==> config.mk <==
export PLATFORM = ihp-sg13g2
export DESIGN_NAME = call_record_logger
export DESIGN_NICKNAME = d
export VERILOG_FILES = /design/src/rtl/billing_pkg.sv /design/src/rtl/bcd_sub11.sv /design/src/rtl/call_record_logger.sv
export SDC_FILE = /design/constraint.sdc
export NUM_CORES = 1
export LEC_CHECK = 0
export ABC_AREA = 1
export BUFFER_PORTS_ARGS = -buffer_cell sg13g2_buf_1
export CORE_MARGIN = 22
export CORE_UTILIZATION = 33
export CTS_CLUSTER_SIZE = 8
export DETAILED_ROUTE_END_ITERATION = 8
export GPL_TIMING_DRIVEN = 0
export HOLD_SLACK_MARGIN = 0.08
export MAX_ROUTING_LAYER = Metal4
export PLACE_DENSITY = 0.56
export SYNTH_ARGS = -nofsm -noshare
export SYNTH_HDL_FRONTEND = slang
export SYNTH_SLANG_ARGS = --single-unit
==> constraint.sdc <==
create_clock -name clk -period 5.5 [get_ports clk]
set_input_delay 0.825 -clock clk [delete_from_list [all_inputs] [get_ports clk]]
set_output_delay 0.825 -clock clk [all_outputs]
set_load 0.01 [all_outputs]
==> src/rtl/billing_pkg.sv <==
// Shared types and constants for the call-billing meter and its record logger.
package billing_pkg;

    localparam logic [1:0] TYPE_LOCAL = 2'b01;
    localparam logic [1:0] TYPE_LONG  = 2'b10;

    localparam int TIME_W  = 9;
    localparam int MONEY_W = 11;

    typedef enum logic [1:0] {
        ST_IDLE   = 2'd0,
        ST_ACTIVE = 2'd1,
        ST_CLOSE  = 2'd2
    } state_t;

    typedef struct packed {
        logic [1:0]         rtype;
        logic [TIME_W-1:0]  minutes;
        logic [MONEY_W-1:0] charge;
        logic               cut;
    } rec_t;

endpackage

==> src/rtl/bcd_sub11.sv <==
// 3-digit BCD subtractor (diff = a - b) with borrow-out; hundreds digit is 3 bits.
// Purely combinational, no latency and no flow control.
module bcd_sub11
    import billing_pkg::*;
(
    input  logic [MONEY_W-1:0] a,
    input  logic [MONEY_W-1:0] b,
    output logic [MONEY_W-1:0] diff,
    output logic               borrow
);

    logic [4:0] units;
    logic [4:0] tens;
    logic [3:0] hundreds;

    always_comb begin
        diff     = '0;
        units    = {1'b0, a[3:0]} - {1'b0, b[3:0]};
        diff[3:0] = units[4] ? (units[3:0] + 4'd10) : units[3:0];

        tens     = {1'b0, a[7:4]} - {1'b0, b[7:4]} - {4'b0, units[4]};
        diff[7:4] = tens[4] ? (tens[3:0] + 4'd10) : tens[3:0];

        // Hundreds is plain binary: a negative result just means the balance rose.
        hundreds   = {1'b0, a[10:8]} - {1'b0, b[10:8]} - {3'b0, tens[4]};
        diff[10:8] = hundreds[2:0];
        borrow     = hundreds[3];
    end

endmodule

==> src/rtl/call_record_logger.sv <==
// Builds one record per billed call and queues it in a show-ahead FIFO.
// Record pushed one cycle after calling drops; full FIFO drops the record and sets sticky overflow unless popped that cycle.
module call_record_logger
    import billing_pkg::*;
#(
    parameter int DEPTH = 8,
    parameter int AW    = 3
) (
    input  logic               clk,
    input  logic               rst,
    input  logic               calling,
    input  logic [1:0]         type_in,
    input  logic               write,
    input  logic               cut,
    input  logic [TIME_W-1:0]  meter_time,
    input  logic [MONEY_W-1:0] meter_money,
    input  logic               rd_en,
    output logic               rec_valid,
    output logic [1:0]         rec_type,
    output logic [TIME_W-1:0]  rec_minutes,
    output logic [MONEY_W-1:0] rec_charge,
    output logic               rec_cut,
    output logic [AW:0]        count,
    output logic               overflow
);

    localparam logic [AW:0] FULL_CNT = (AW+1)'(DEPTH);

    state_t             state;
    logic [1:0]         call_type;
    logic [MONEY_W-1:0] start_money;
    logic [MONEY_W-1:0] last_money;
    logic [TIME_W-1:0]  last_time;
    logic               min_seen;
    logic               cut_seen;

    logic [MONEY_W-1:0] diff;
    logic               borrow;
    rec_t               new_rec;

    rec_t               mem [DEPTH];
    logic [AW-1:0]      wr_ptr;
    logic [AW-1:0]      rd_ptr;
    logic [AW:0]        count_r;
    logic               full;
    logic               push;
    logic               push_ok;
    logic               pop;
    rec_t               head;

    always_ff @(posedge clk) begin
        if (rst) begin
            state       <= ST_IDLE;
            call_type   <= '0;
            start_money <= '0;
            last_money  <= '0;
            last_time   <= '0;
            min_seen    <= 1'b0;
            cut_seen    <= 1'b0;
        end else begin
            case (state)
                ST_IDLE: begin
                    if (calling) begin
                        start_money <= meter_money;
                        call_type   <= type_in;
                        last_time   <= '0;
                        last_money  <= '0;
                        min_seen    <= 1'b0;
                        cut_seen    <= 1'b0;
                        state       <= ST_ACTIVE;
                    end
                end
                ST_ACTIVE: begin
                    // Events on the cycle calling drops still belong to this call.
                    if (write) begin
                        last_time  <= meter_time;
                        last_money <= meter_money;
                        min_seen   <= 1'b1;
                    end
                    if (cut) begin
                        cut_seen <= 1'b1;
                    end
                    if (!calling) begin
                        state <= ST_CLOSE;
                    end
                end
                ST_CLOSE: begin
                    state <= ST_IDLE;
                end
                default: begin
                    state <= ST_IDLE;
                end
            endcase
        end
    end

    bcd_sub11 u_charge (
        .a      (start_money),
        .b      (last_money),
        .diff   (diff),
        .borrow (borrow)
    );

    always_comb begin
        new_rec         = '0;
        new_rec.rtype   = call_type;
        new_rec.minutes = last_time;
        new_rec.charge  = borrow ? '0 : diff;
        new_rec.cut     = cut_seen;
    end

    assign full    = (count_r == FULL_CNT);
    assign push    = (state == ST_CLOSE) && min_seen;
    assign pop     = rd_en && (count_r != '0);
    assign push_ok = push && (!full || pop);

    always_ff @(posedge clk) begin
        if (push_ok) begin
            mem[wr_ptr] <= new_rec;
        end
    end

    always_ff @(posedge clk) begin
        if (rst) begin
            wr_ptr   <= '0;
            rd_ptr   <= '0;
            count_r  <= '0;
            overflow <= 1'b0;
        end else begin
            if (push_ok) begin
                wr_ptr <= wr_ptr + 1'b1;
            end
            if (pop) begin
                rd_ptr <= rd_ptr + 1'b1;
            end
            case ({push_ok, pop})
                2'b10:   count_r <= count_r + 1'b1;
                2'b01:   count_r <= count_r - 1'b1;
                default: count_r <= count_r;
            endcase
            if (push && !push_ok) begin
                overflow <= 1'b1;
            end
        end
    end

    // Head is forced to zero when empty so stale entries never leak out.
    assign rec_valid   = (count_r != '0);
    assign head        = rec_valid ? mem[rd_ptr] : '0;
    assign rec_type    = head.rtype;
    assign rec_minutes = head.minutes;
    assign rec_charge  = head.charge;
    assign rec_cut     = head.cut;
    assign count       = count_r;

endmodule

==> summary.md, run 1 <==
| Metric | Value |
|---|---|
| Outcome | completed |
| Cell accounting for the most synthesized area | dfrbpq_1 |
| IO Port Bufs | 55 |
| First drt pass iteration count | 5 |
| Worst path depth | 12 |
| Setup TNS | 0 ns |
| Clock Path Buffers | 3 |
| Metal3 Track Usage GR | 11.5% |
| Worst vdd ir | 0.0217 V |
| Antenna Cells | 0 |
| CP max FO | 8 |
| Fin crit period | between 3 and 4 ns |
| Crit path kind | flip-flop to primary output |
| Clock root buffer | buf_8 |
| Commonest non-fill, non-tap cell in the layout | nand2_1 |
| CP arrival | 2.31 ns |
| Max-fanout violation count | 0 |
| Pwr per Cell Area | around 180 nW/µm² |
| Worst path required time | ~4.7 ns |
| IO Pins | 57 |
| CTS buffer count | 39 |
| Cts hold-fix bufs | 0 |
| Final setup fails | 0 |
| Slowest stage delay, CP | approximately 0.27 ns |
| Syn Area/Cell | approximately 16 µm² |
| Worst reg2reg path depth | 21 |
| Final wirelength | 46700 µm |
| Post-CTS setup buffer count | 0 |
| Seq/Total Area, Yosys | a little under three fifths |
| DR vias/cell | about 5.6 |
| Chip width | between 200 and 300 µm |
| Final slew viol count | 0 |
| Commonest non-fill, non-tap cells in the layout | 277 x nand2_1, 235 x dfrbpq_1, 235 x tiehi, 226 x buf_1, 201 x o21ai_1 |
| DR WL/cell | about 27 µm |
| Clk_skew | 0.00990 ns |
| Max Fclk | about 0.32 GHz |
| Top cell family by delay on the critical path | buffers and inverters |
| Critical path's slowest cell | buf_1 |
| Fin util | between 40% and 50% |
| Initial antenna violation count | 0 |
| Type of origin of the critical path | flip-flop |
| Netlist cell types | 23 |
| Vias in the first global route | ~10k |
| Storage element area | 11500 µm² |
| First-pass GRT wire length | 70400 µm |
| Gr busiest metal | Metal2 |
| Total track usage | a little under a tenth |
| Starting Density | about a third |
| Syn Inst Count | between 1k and 1.5k |
| Most used DFF post-synth | dfrbpq_1 |
| Leakage | approximately 2.4 µW |
| Seq cells post-synth | around 240 |
| Share of the synthesized area in the top cell type | between 50% and 60% |
| Top post-synthesis cells by area | dfrbpq_1 55%, nand2_1 9.6%, o21ai_1 8.7% |
| CTS tree | done |
| Cell Chain, Critical Path | buf_1 -> buf_1 -> inv_1 -> buf_1 -> buf_1 -> buf_1 -> buf_1 -> buf_1 -> a21oi_1 -> a22oi_1 -> a21oi_1 -> buf_1 |
| Hold Crit Class | flip-flop to flip-flop |
| Synth-to-Final Area Change | 21.3% |
| Grt Metal2 use | between 10% and 20% |
| Die area | around 87000 µm² |
| Mapped Area | ~21000 µm² |
| Worst setup EP type | primary output |
| Total gr overflow | 0 |
| CP Buf/Inv Count | 9 |
| Syn. warnings | 1 |
| Placeable core area | 62600 µm² |
| Share of cells above drive strength 1 | approximately 4.2% |
| TAP cells | 0 |
| Metal4 usage | less than 1% |
| Vias | between 9k and 10k |
| Fill cells | 3983 |
| Drt initial violations | 451 |
| Worst Hold Depth | 2 |
| Max-Cap Viols | 0 |
| Num rows | between 60 and 70 |
| Clk sinks | about 240 |
| DP HPWL | around 37000 µm |
| Layout net count | around 1.8k |
| Slew HR | between 70% and 80% |
| Final critical-path share of the clock period | a little under three fifths |
| Die H | around 300 µm |
| Post_cts resized | 0 |
| Remaining DRCs | 0 |
| Largest net degree at the start of global routing | 9 |
| Placer Congestion | between 0.6 and 0.7 |
| Multi-input logic area | between 7000 and 8000 µm² |
| H-Tree Depth | 3 |
| Reg clk slew, reported paths | roughly 0.03 ns |
| Post-route ant nets | 0 |
| Critical Path Most Common Cell | buf_1 |
| Worst skew pair latency | 0.30 ns |
| Endpoints failing hold | 0 |
| RSZ-0062 raised after global routing | false |
| Slew @ Worst Pin | approximately 0.64 ns |
Yosys cell counts, drive strengths merged (4+ instances only):
| cell | count |
|---|---|
| nor2 | 82 |
| dfrbpq | 235 |
| nand2b | 24 |
| buf | 92 |
| a21oi | 116 |
| nand2 | 282 |
| xor2 | 4 |
| nor3 | 10 |
| inv | 112 |
| xnor2 | 15 |
| nand3 | 87 |
| nor2b | 7 |
| mux2 | 24 |
| o21ai | 201 |
| a22oi | 43 |
power breakdown:
group	total [µW]	switching (µW)	internal, µW
clock network	1520	526	990
logic	577	419	158
registers	2390	21.8	2370
total	4480	967	3520
path summary, 6_finish.rpt:
path                                     start  slack (ns)       endpoint
worst max register to register  start_money[0]        3.24     mem[4][10]
worst min-delay path                mem[5][15]        0.28     mem[5][15]
worst max-delay path                 flip-flop        2.36  rec_charge[9]
worst min register to register      mem[5][15]        0.28     mem[5][15]
state kept, by name, indices dropped and copies added, names as in the netlist, named ones only:
| register | count |
|---|---|
| mem | 184 |
| last_money | 11 |
| start_money | 11 |
| last_time | 9 |
| count | 4 |
| rd_ptr | 3 |
| wr_ptr | 3 |
| call_type | 2 |
| state | 2 |
| cut_seen | 1 |
| min_seen | 1 |
| overflow | 1 |
final cells by class:
class | instances | area share, %
Sequential cell | 235 | 45.5
Timing Repair Buffer | 143 | 4.10
Tie cell | 235 | 6.74
Buffer | 92 | 2.90
Clock buffer | 42 | 6.76
Inverter | 112 | 2.43
Multi-Input combinational cell | 898 | 31.5
through the flow:
| step | total power, µW | instances | instance area [µm²] | setup slack [ns] | hold slack (ns) |
|---|---|---|---|---|---|
| 2_1_floorplan | 2740 | 1572 | 22500 | 3.62 | 0.257 |
| 3_3_place_gp | 2940 | 1627 | 22900 | 3.02 | 0.272 |
| 3_5_place_dp | 2990 | 1715 | 23600 | 2.66 | 0.279 |
| 4_1_cts | 4500 | 1757 | 25300 | 2.34 | 0.287 |
| 5_1_grt | 4640 | 1757 | 25300 | 2.15 | 0.296 |
| 6_report | 4480 | 1757 | 25300 | 2.36 | 0.283 |
tightest hold or removal path, stage by stage (launching register included):
cell and delay, ns:
dfrbpq_1 0.17, nand2_1 0.04, o21ai_1 0.04
cells by family (layout without fill, tap and decap cells):
| logic type | Yosys count | after routing | share of synthesized area [%] |
|---|---|---|---|
| DFF | 235 | 235 | 55.2 |
| muxes | 24 | 24 | 2.09 |
| and+or+nand+nor | 493 | 493 | 18.5 |
| buffers and inverters | 204 | 389 | 6.47 |
| AOI/OAI and AO/OA | 362 | 362 | 16.3 |
| xor gates and xnor gates | 19 | 19 | 1.32 |
| other | 1 | 235 | 0.0348 |
metal layers:
| metal | vias to the layer above | wire length, µm |
|---|---|---|
| Metal1 | 5234 | - |
| Metal2 | 4378 | 24000 |
| Metal3 | 177 | 21000 |
| Metal4 | 0 | 1710 |
| Metal5 | - | 0 |
No activity file was read; power rests on OpenSTA's default activity.
==> inputs of run 2 (changes only) <==
--- a/config.mk
+++ b/config.mk
@@ -5,7 +5,7 @@
 export SDC_FILE = /design/constraint.sdc
 export NUM_CORES = 1
 export LEC_CHECK = 0
-export ABC_AREA = 1
+export ABC_AREA = 0
 export BUFFER_PORTS_ARGS = -buffer_cell sg13g2_buf_1
 export CORE_MARGIN = 22
 export CORE_UTILIZATION = 33
==> constraint.sdc (replaced) <==
create_clock -name clk -period 3.15 [get_ports clk]
set_input_delay 0.4725 -clock clk [delete_from_list [all_inputs] [get_ports clk]]
set_output_delay 0.4725 -clock clk [all_outputs]
set_load 0.01 [all_outputs]
==> summary.md, run 2 <==
| Metric | Value |
|---|---|
| Worst reg2reg path depth | 15 |
| Seq/Total Area, Yosys | 53.8% |
| Slew @ Worst Pin | 0.492 ns |
| Fill cells | 3928 |
| Share of the synthesized area in the top cell type | between 50 and 60% |
| CTS buffer count | 39 |
| Cell accounting for the most synthesized area | dfrbpq_1 |
| Crit path kind | flip-flop to primary output |
| Post-route ant nets | 0 |
| Setup slack, reg-to-reg | 0.79 ns |
| Layout net count | 1524 |
| Chip width | between 200 and 300 µm |
| Final critical-path share of the clock period | between 90% and 100% |
| Max-Cap Viols | 0 |
| IO Port Bufs | between 50 and 60 |
| Setup TNS | 0 ns |
| Max reg flops | 184 |
| Num rows | 67 |
| DR vias/cell | roughly 5.7 |
| Syn Inst Count | ~1.1k |
| Largest net degree at the start of global routing | 9 |
| Worst skew pair latency | ~0.30 ns |
| Leakage | approximately 2.5 µW |
| Top reg by flops | mem |
| H-Tree Depth | 3 |
| RSZ-0062 raised after global routing | false |
| Commonest non-fill, non-tap cells in the layout | 235 x dfrbpq_1, 235 x tiehi, 207 x buf_1, 158 x nand2_1, 106 x o21ai_1 |
| Fin crit period | 2.85 ns |
| Vias | ~8.6k |
| Post-CTS setup buffer count | 0 |
| Pwr Total | roughly 7000 µW |
| First-pass GRT wire length | roughly 70000 µm |
| Pwr per Cell Area | approximately 270 nW/µm² |
| DP HPWL | 34700 µm |
| Die H | about 300 µm |
| Placed insts | ~1.5k |
| Clk_skew | about 0.011 ns |
| Most used DFF post-synth | dfrbpq_1 |
| Seq cells post-synth | 235 |
| Reg clk slew, reported paths | 0.03 ns |
| Clock root buffer | buf_8 |
| Top post-synthesis cells by area | dfrbpq_1 54%, mux2_1 8.3%, mux4_1 8.2% |
| Worst path required time | approximately 2.7 ns |
| Top-count cell post-synth | dfrbpq_1 |
| CP max FO | 8 |
| Critical Path Sink | rec_charge[7] |
| Placeable core area | ~64000 µm² |
| Remaining DRCs | 0 |
| Starting Density | 33.2% |
| First drt pass iteration count | 4 |
| Final slew viol count | 0 |
| Final setup fails | 0 |
| CP arrival | approximately 2.4 ns |
| Storage element area | 11500 µm² |
| Initial antenna violation count | 0 |
| Netlist cell types | 39 |
| Total gr overflow | 0 |
| Final instance area | 25700 µm² |
| Worst setup EP type | primary output |
| IO Pins | 57 |
| Mapped Area | approximately 21000 µm² |
| Post-synth top cells | 235 x dfrbpq_1, 158 x nand2_1, 106 x o21ai_1 |
| DR WL/cell | about 30 µm |
| Final wirelength | 45200 µm |
| Placer Congestion | a little under 0.6 |
| Worst r2r src | last_money[0] |
| Synth-to-Final Area Change | 20.2% |
| Dpl cell area | roughly 24000 µm² |
| Clock Path Buffers | 3 |
| Cts hold-fix bufs | 0 |
| Multi-input logic area | 8760 µm² |
| Syn Area/Cell | 19.5 µm² |
| Max Fclk | approximately 0.35 GHz |
| Final cell count without fillers | 1497 |
| Total track usage | under 10% |
| Vias in the first global route | 9432 |
| Type of origin of the critical path | flip-flop |
| Endpoints failing hold | 0 |
| Slew HR | 80.4% |
| Clk sinks | 235 |
| Share of cells above drive strength 1 | under 10% |
| Post_cts resized | 0 |
| Syn. warnings | 1 |
| Die area | approximately 90000 µm² |
| Biggest regs | mem: 184 flops, last_money: 11 flops, start_money: 11 flops |
| Outcome | completed |
| Hold Crit Class | flip-flop to flip-flop |
| Worst R2R End | mem[0][5] |
| Antenna Cells | 0 |
| Drt initial violations | approximately 310 |
| TAP cells | 0 |
| CTS tree | done |
| Worst vdd ir | approximately 0.007 V |
| Max-fanout violation count | 0 |
-- run 2: changes by cell type in the layout (fill, tap and decap cells not counted), sizes merged, moves of 53 or more --
cell and change:
nand3 -73, mux2 +74, a21oi -53, o21ai -95, inv -91, nand2 -120
-- run 2: critical path, cell delays in order (launching register included) --
cell,delay (ns)
dfrbpq_1,0.17
buf_1,0.17
buf_1,0.33
buf_1,0.26
buf_1,0.44
mux4_1,0.30
nand2b_1,0.09
a21oi_1,0.17
buf_1,0.14
-- run 2: cell families after synthesis --
kind of cell              count (synthesis)  share of synthesized area [%]
and+or+nand+nor                         346                           13.3
xor gates and xnor gates                 17                           1.15
other                                     1                         0.0339
buffers and inverters                   134                           5.20
AOI/OAI and AO/OA                       218                           9.95
DFF                                     235                           53.8
muxes                                   144                           16.5
-- run 2: layout make-up --
class	count	area share, %
Timing Repair Buffer	126	3.56
Tie cell	235	6.63
Multi-Input combinational cell	725	34.1
Clock buffer	42	6.65
Buffer	113	3.85
Inverter	21	0.480
Sequential cell	235	44.8
-- run 2: how the worst min path moves through the flow --
stage | from | to | slack (ns) | cells after the start
final | mem[5][7] | mem[5][7] | 0.28 | 2
after global routing | mem[0][3] | mem[0][3] | 0.29 | 2
after CTS | overflow | overflow | 0.28 | 2
after detailed placement | overflow | overflow | 0.28 | 2
after global placement | mem[3][7] | mem[3][7] | 0.27 | 2
after floorplan | mem[4][10] | mem[4][10] | 0.26 | 2
-- run 2: stage by stage --
step           setup slack (ns)  util [%]  hold WS, ns
5_1_grt                   0.136      39.9        0.291
3_5_place_dp              0.595      37.3        0.275
2_1_floorplan              1.44         -        0.262
3_3_place_gp              0.858      36.4        0.271
4_1_cts                   0.271      39.9        0.283
6_report                  0.305      39.9        0.280
-- run 2: layer usage --
| layer | global-route usage [%] | vias up | routed length (µm) |
|---|---|---|---|
| Metal1 | - | 4615 | - |
| Metal2 | 15.8 | 3883 | 22800 |
| Metal3 | 11.2 | 103 | 20900 |
| Metal4 | 0.251 | 0 | 1450 |
| Metal5 | - | - | 0 |
-- run 2: power breakdown --
part	internal [µW]	total, µW	switching (µW)
registers	4080	4080	7.13
logic	88.5	273	184
clock network	1730	2650	922
==> inputs of run 3 (changes only) <==
--- a/config.mk
+++ b/config.mk
@@ -15,6 +15,8 @@
 export HOLD_SLACK_MARGIN = 0.08
 export MAX_ROUTING_LAYER = Metal4
 export PLACE_DENSITY = 0.56
+export SLEW_MARGIN = 0
 export SYNTH_ARGS = -nofsm -noshare
 export SYNTH_HDL_FRONTEND = slang
+export SYNTH_HIERARCHICAL = 1
 export SYNTH_SLANG_ARGS = --single-unit
==> summary.md, run 3 <==
| Metric | Value |
|---|---|
| Outcome | completed |
| Max-Cap Viols | 0 |
| Total gr overflow | 0 |
| Worst path required time | 2.68 ns |
| NetSw | around 1400 µW |
| First-pass GRT wire length | about 62000 µm |
| Cts hold-fix bufs | 0 |
| CP arrival | 2.21 ns |
| Syn. warnings | 4 |
| DR vias/cell | between 5 and 6 |
| Remaining DRCs | 0 |
| Int Pwr | between 6000 and 7000 µW |
| Syn Inst Count | between 900 and 1k |
| Die H | between 200 and 300 µm |
| Top reg by flops | mem |
| Seq pwr share | 54.8% |
| Most used DFF post-synth | dfrbpq_1 |
| Drt initial violations | about 220 |
| Total track usage | 8.62% |
| H-Tree Depth | 3 |
| Share of cells above drive strength 1 | 6.86% |
| Fin util | 40.3% |
| Clk_skew | 0.00579 ns |
| Max-fanout violation count | 0 |
| Die area | 88200 µm² |
| Top post-synthesis cells by area | dfrbpq_1 54%, mux2_1 16%, mux4_1 8.3% |
| Largest net degree at the start of global routing | 9 |
| Vias in the first global route | ~8.4k |
| Slew @ Worst Pin | between 0.5 and 0.6 ns |
| Seq cells post-synth | 235 |
| Initial antenna violation count | 0 |
| Type of origin of the critical path | flip-flop |
| CTS tree | done |
| Cell accounting for the most synthesized area | dfrbpq_1 |
| Post-synth top cells | 235 x dfrbpq_1, 189 x mux2_1, 66 x nand2_1 |
| Max reg flops | around 180 |
| Post-CTS setup buffer count | 0 |
| TAP cells | 0 |
| Worst vdd ir | 0.00439 V |
| Slew HR | a little under 80% |
| Metal4 Wirelength | between 800 and 900 µm |
| Worst setup EP type | primary output |
| Fin crit period | around 2.7 ns |
| Final setup fails | 0 |
| Share of the synthesized area in the top cell type | 54.5% |
| Clk pwr share | around a third |
| First drt pass iteration count | 4 |
| Antenna Cells | 0 |
| Vias | roughly 7.7k |
| DR WL/cell | about 32 µm |
| Synth-to-Final Area Change | 20.1% |
| Netlist cell types | 37 |
| Clk sinks | between 200 and 250 |
| Worst skew pair latency | just under 0.3 ns |
| Placeable core area | ~63000 µm² |
| Mapped Area | 21100 µm² |
| Reg clk slew, reported paths | 0.03 ns |
| Clock Path Buffers | 3 |
| Final critical-path share of the clock period | a little under nine tenths |
| Seq/Total Area, Yosys | 54.5% |
| Metal2 wire length | around 21000 µm |
| CTS buffer count | 39 |
| Post_cts resized | 0 |
| IO Pins | between 50 and 60 |
| Clock root buffer | buf_8 |
| DP HPWL | approximately 32000 µm |
| Starting Density | between 30% and 40% |
| Max Fclk | between 0.3 and 0.4 GHz |
| Hold Crit Class | flip-flop to flip-flop |
| Comb power frac | between 10% and 20% |
| Biggest regs | mem: 184 flops, last_money: 11 flops, start_money: 11 flops |
| RSZ-0062 raised after global routing | false |
| Placer Congestion | between 0.6 and 0.7 |
| Leakage | 2.49 µW |
| Crit path kind | flip-flop to primary output |
| Syn Area/Cell | about 23 µm² |
| Final slew viol count | 0 |
| Endpoints failing hold | 0 |
| Commonest non-fill, non-tap cells in the layout | 235 x dfrbpq_1, 235 x tiehi, 189 x mux2_1, 169 x buf_1, 66 x nand2_1 |
| CP max FO | 8 |
| Setup TNS | 0 ns |
| IO Port Bufs | 55 |
| Pwr per Cell Area | ~300 nW/µm² |
| Final wirelength | 42000 µm |
| Top-count cell post-synth | dfrbpq_1 |
| WL Metal3 | roughly 20000 µm |
| Layout net count | between 1k and 1.5k |
| Post-route ant nets | 0 |
| Num rows | 66 |
| Switching part of the total | 18.5% |
| Chip width | about 300 µm |
## run 3: cells by family after synthesis
group                  Yosys count  synth area share [%]
multiplexers                   237                  24.7
flip-flops                     235                  54.5
AND/OR/NAND/NOR                222                  9.06
AO/OA/AOI/OAI                  118                  5.60
buffers and inverters           99                  4.51
XOR/XNOR                        23                  1.58
other                            1                0.0344
## run 3: layout make-up
class / count / area, µm²
fill: 3788 / 37600
inverter: 13 / 72.6
sequential: 235 / 11500
buffer: 86 / 880
clock buffer: 42 / 1710
multi-input combinational: 600 / 8650
timing repair buffer: 116 / 842
tie: 235 / 1710
## run 3: per-layer routing
layer / share of wire, % / GRT usage [%]
Metal2: 49 / 14.1
Metal3: 49 / 11.0
Metal4: 2.0 / 0.0291
Metal5: 0 / -
## run 3: worst max-delay path: stages, from the launching register on
cell and delay (ns):
dfrbpq_1 0.18, buf_2 0.12, buf_1 0.34, buf_2 0.22, buf_1 0.42, mux4_1 0.28, nand2_1 0.06, a21oi_1 0.17
buf_1 0.14
## run 3: stage by stage
stage | power [µW] | setup WS [ns] | cell area (µm²) | instances | hold slack, ns
detailed placement | 4970 | 0.719 | 23700 | 1285 | 0.278
finish | 7570 | 0.467 | 25400 | 1327 | 0.286
floorplan | 4690 | 1.53 | 22800 | 1169 | 0.285
CTS | 7610 | 0.384 | 25400 | 1327 | 0.291
global route | 7790 | 0.277 | 25400 | 1327 | 0.309
global placement | 4910 | 1.11 | 23200 | 1224 | 0.277
## run 3: path summary, 6_finish.rpt
kind | end | startpoint | slack [ns] | cells past startpoint
min reg2reg | overflow | overflow | 0.29 | 2
min | overflow | overflow | 0.29 | 2
max reg2reg | mem[6][11] | last_money[0] | 1.00 | 12
max | rec_charge[5] | flip-flop | 0.47 | 8
## run 3: power by group through the flow
stage	clock network (µW)	logic (µW)	registers, µW
after floorplan	0	514	4170
after global placement	0	735	4180
after detailed placement	0	794	4180
after CTS	2670	795	4140
after global routing	2780	862	4140
final	2640	781	4140
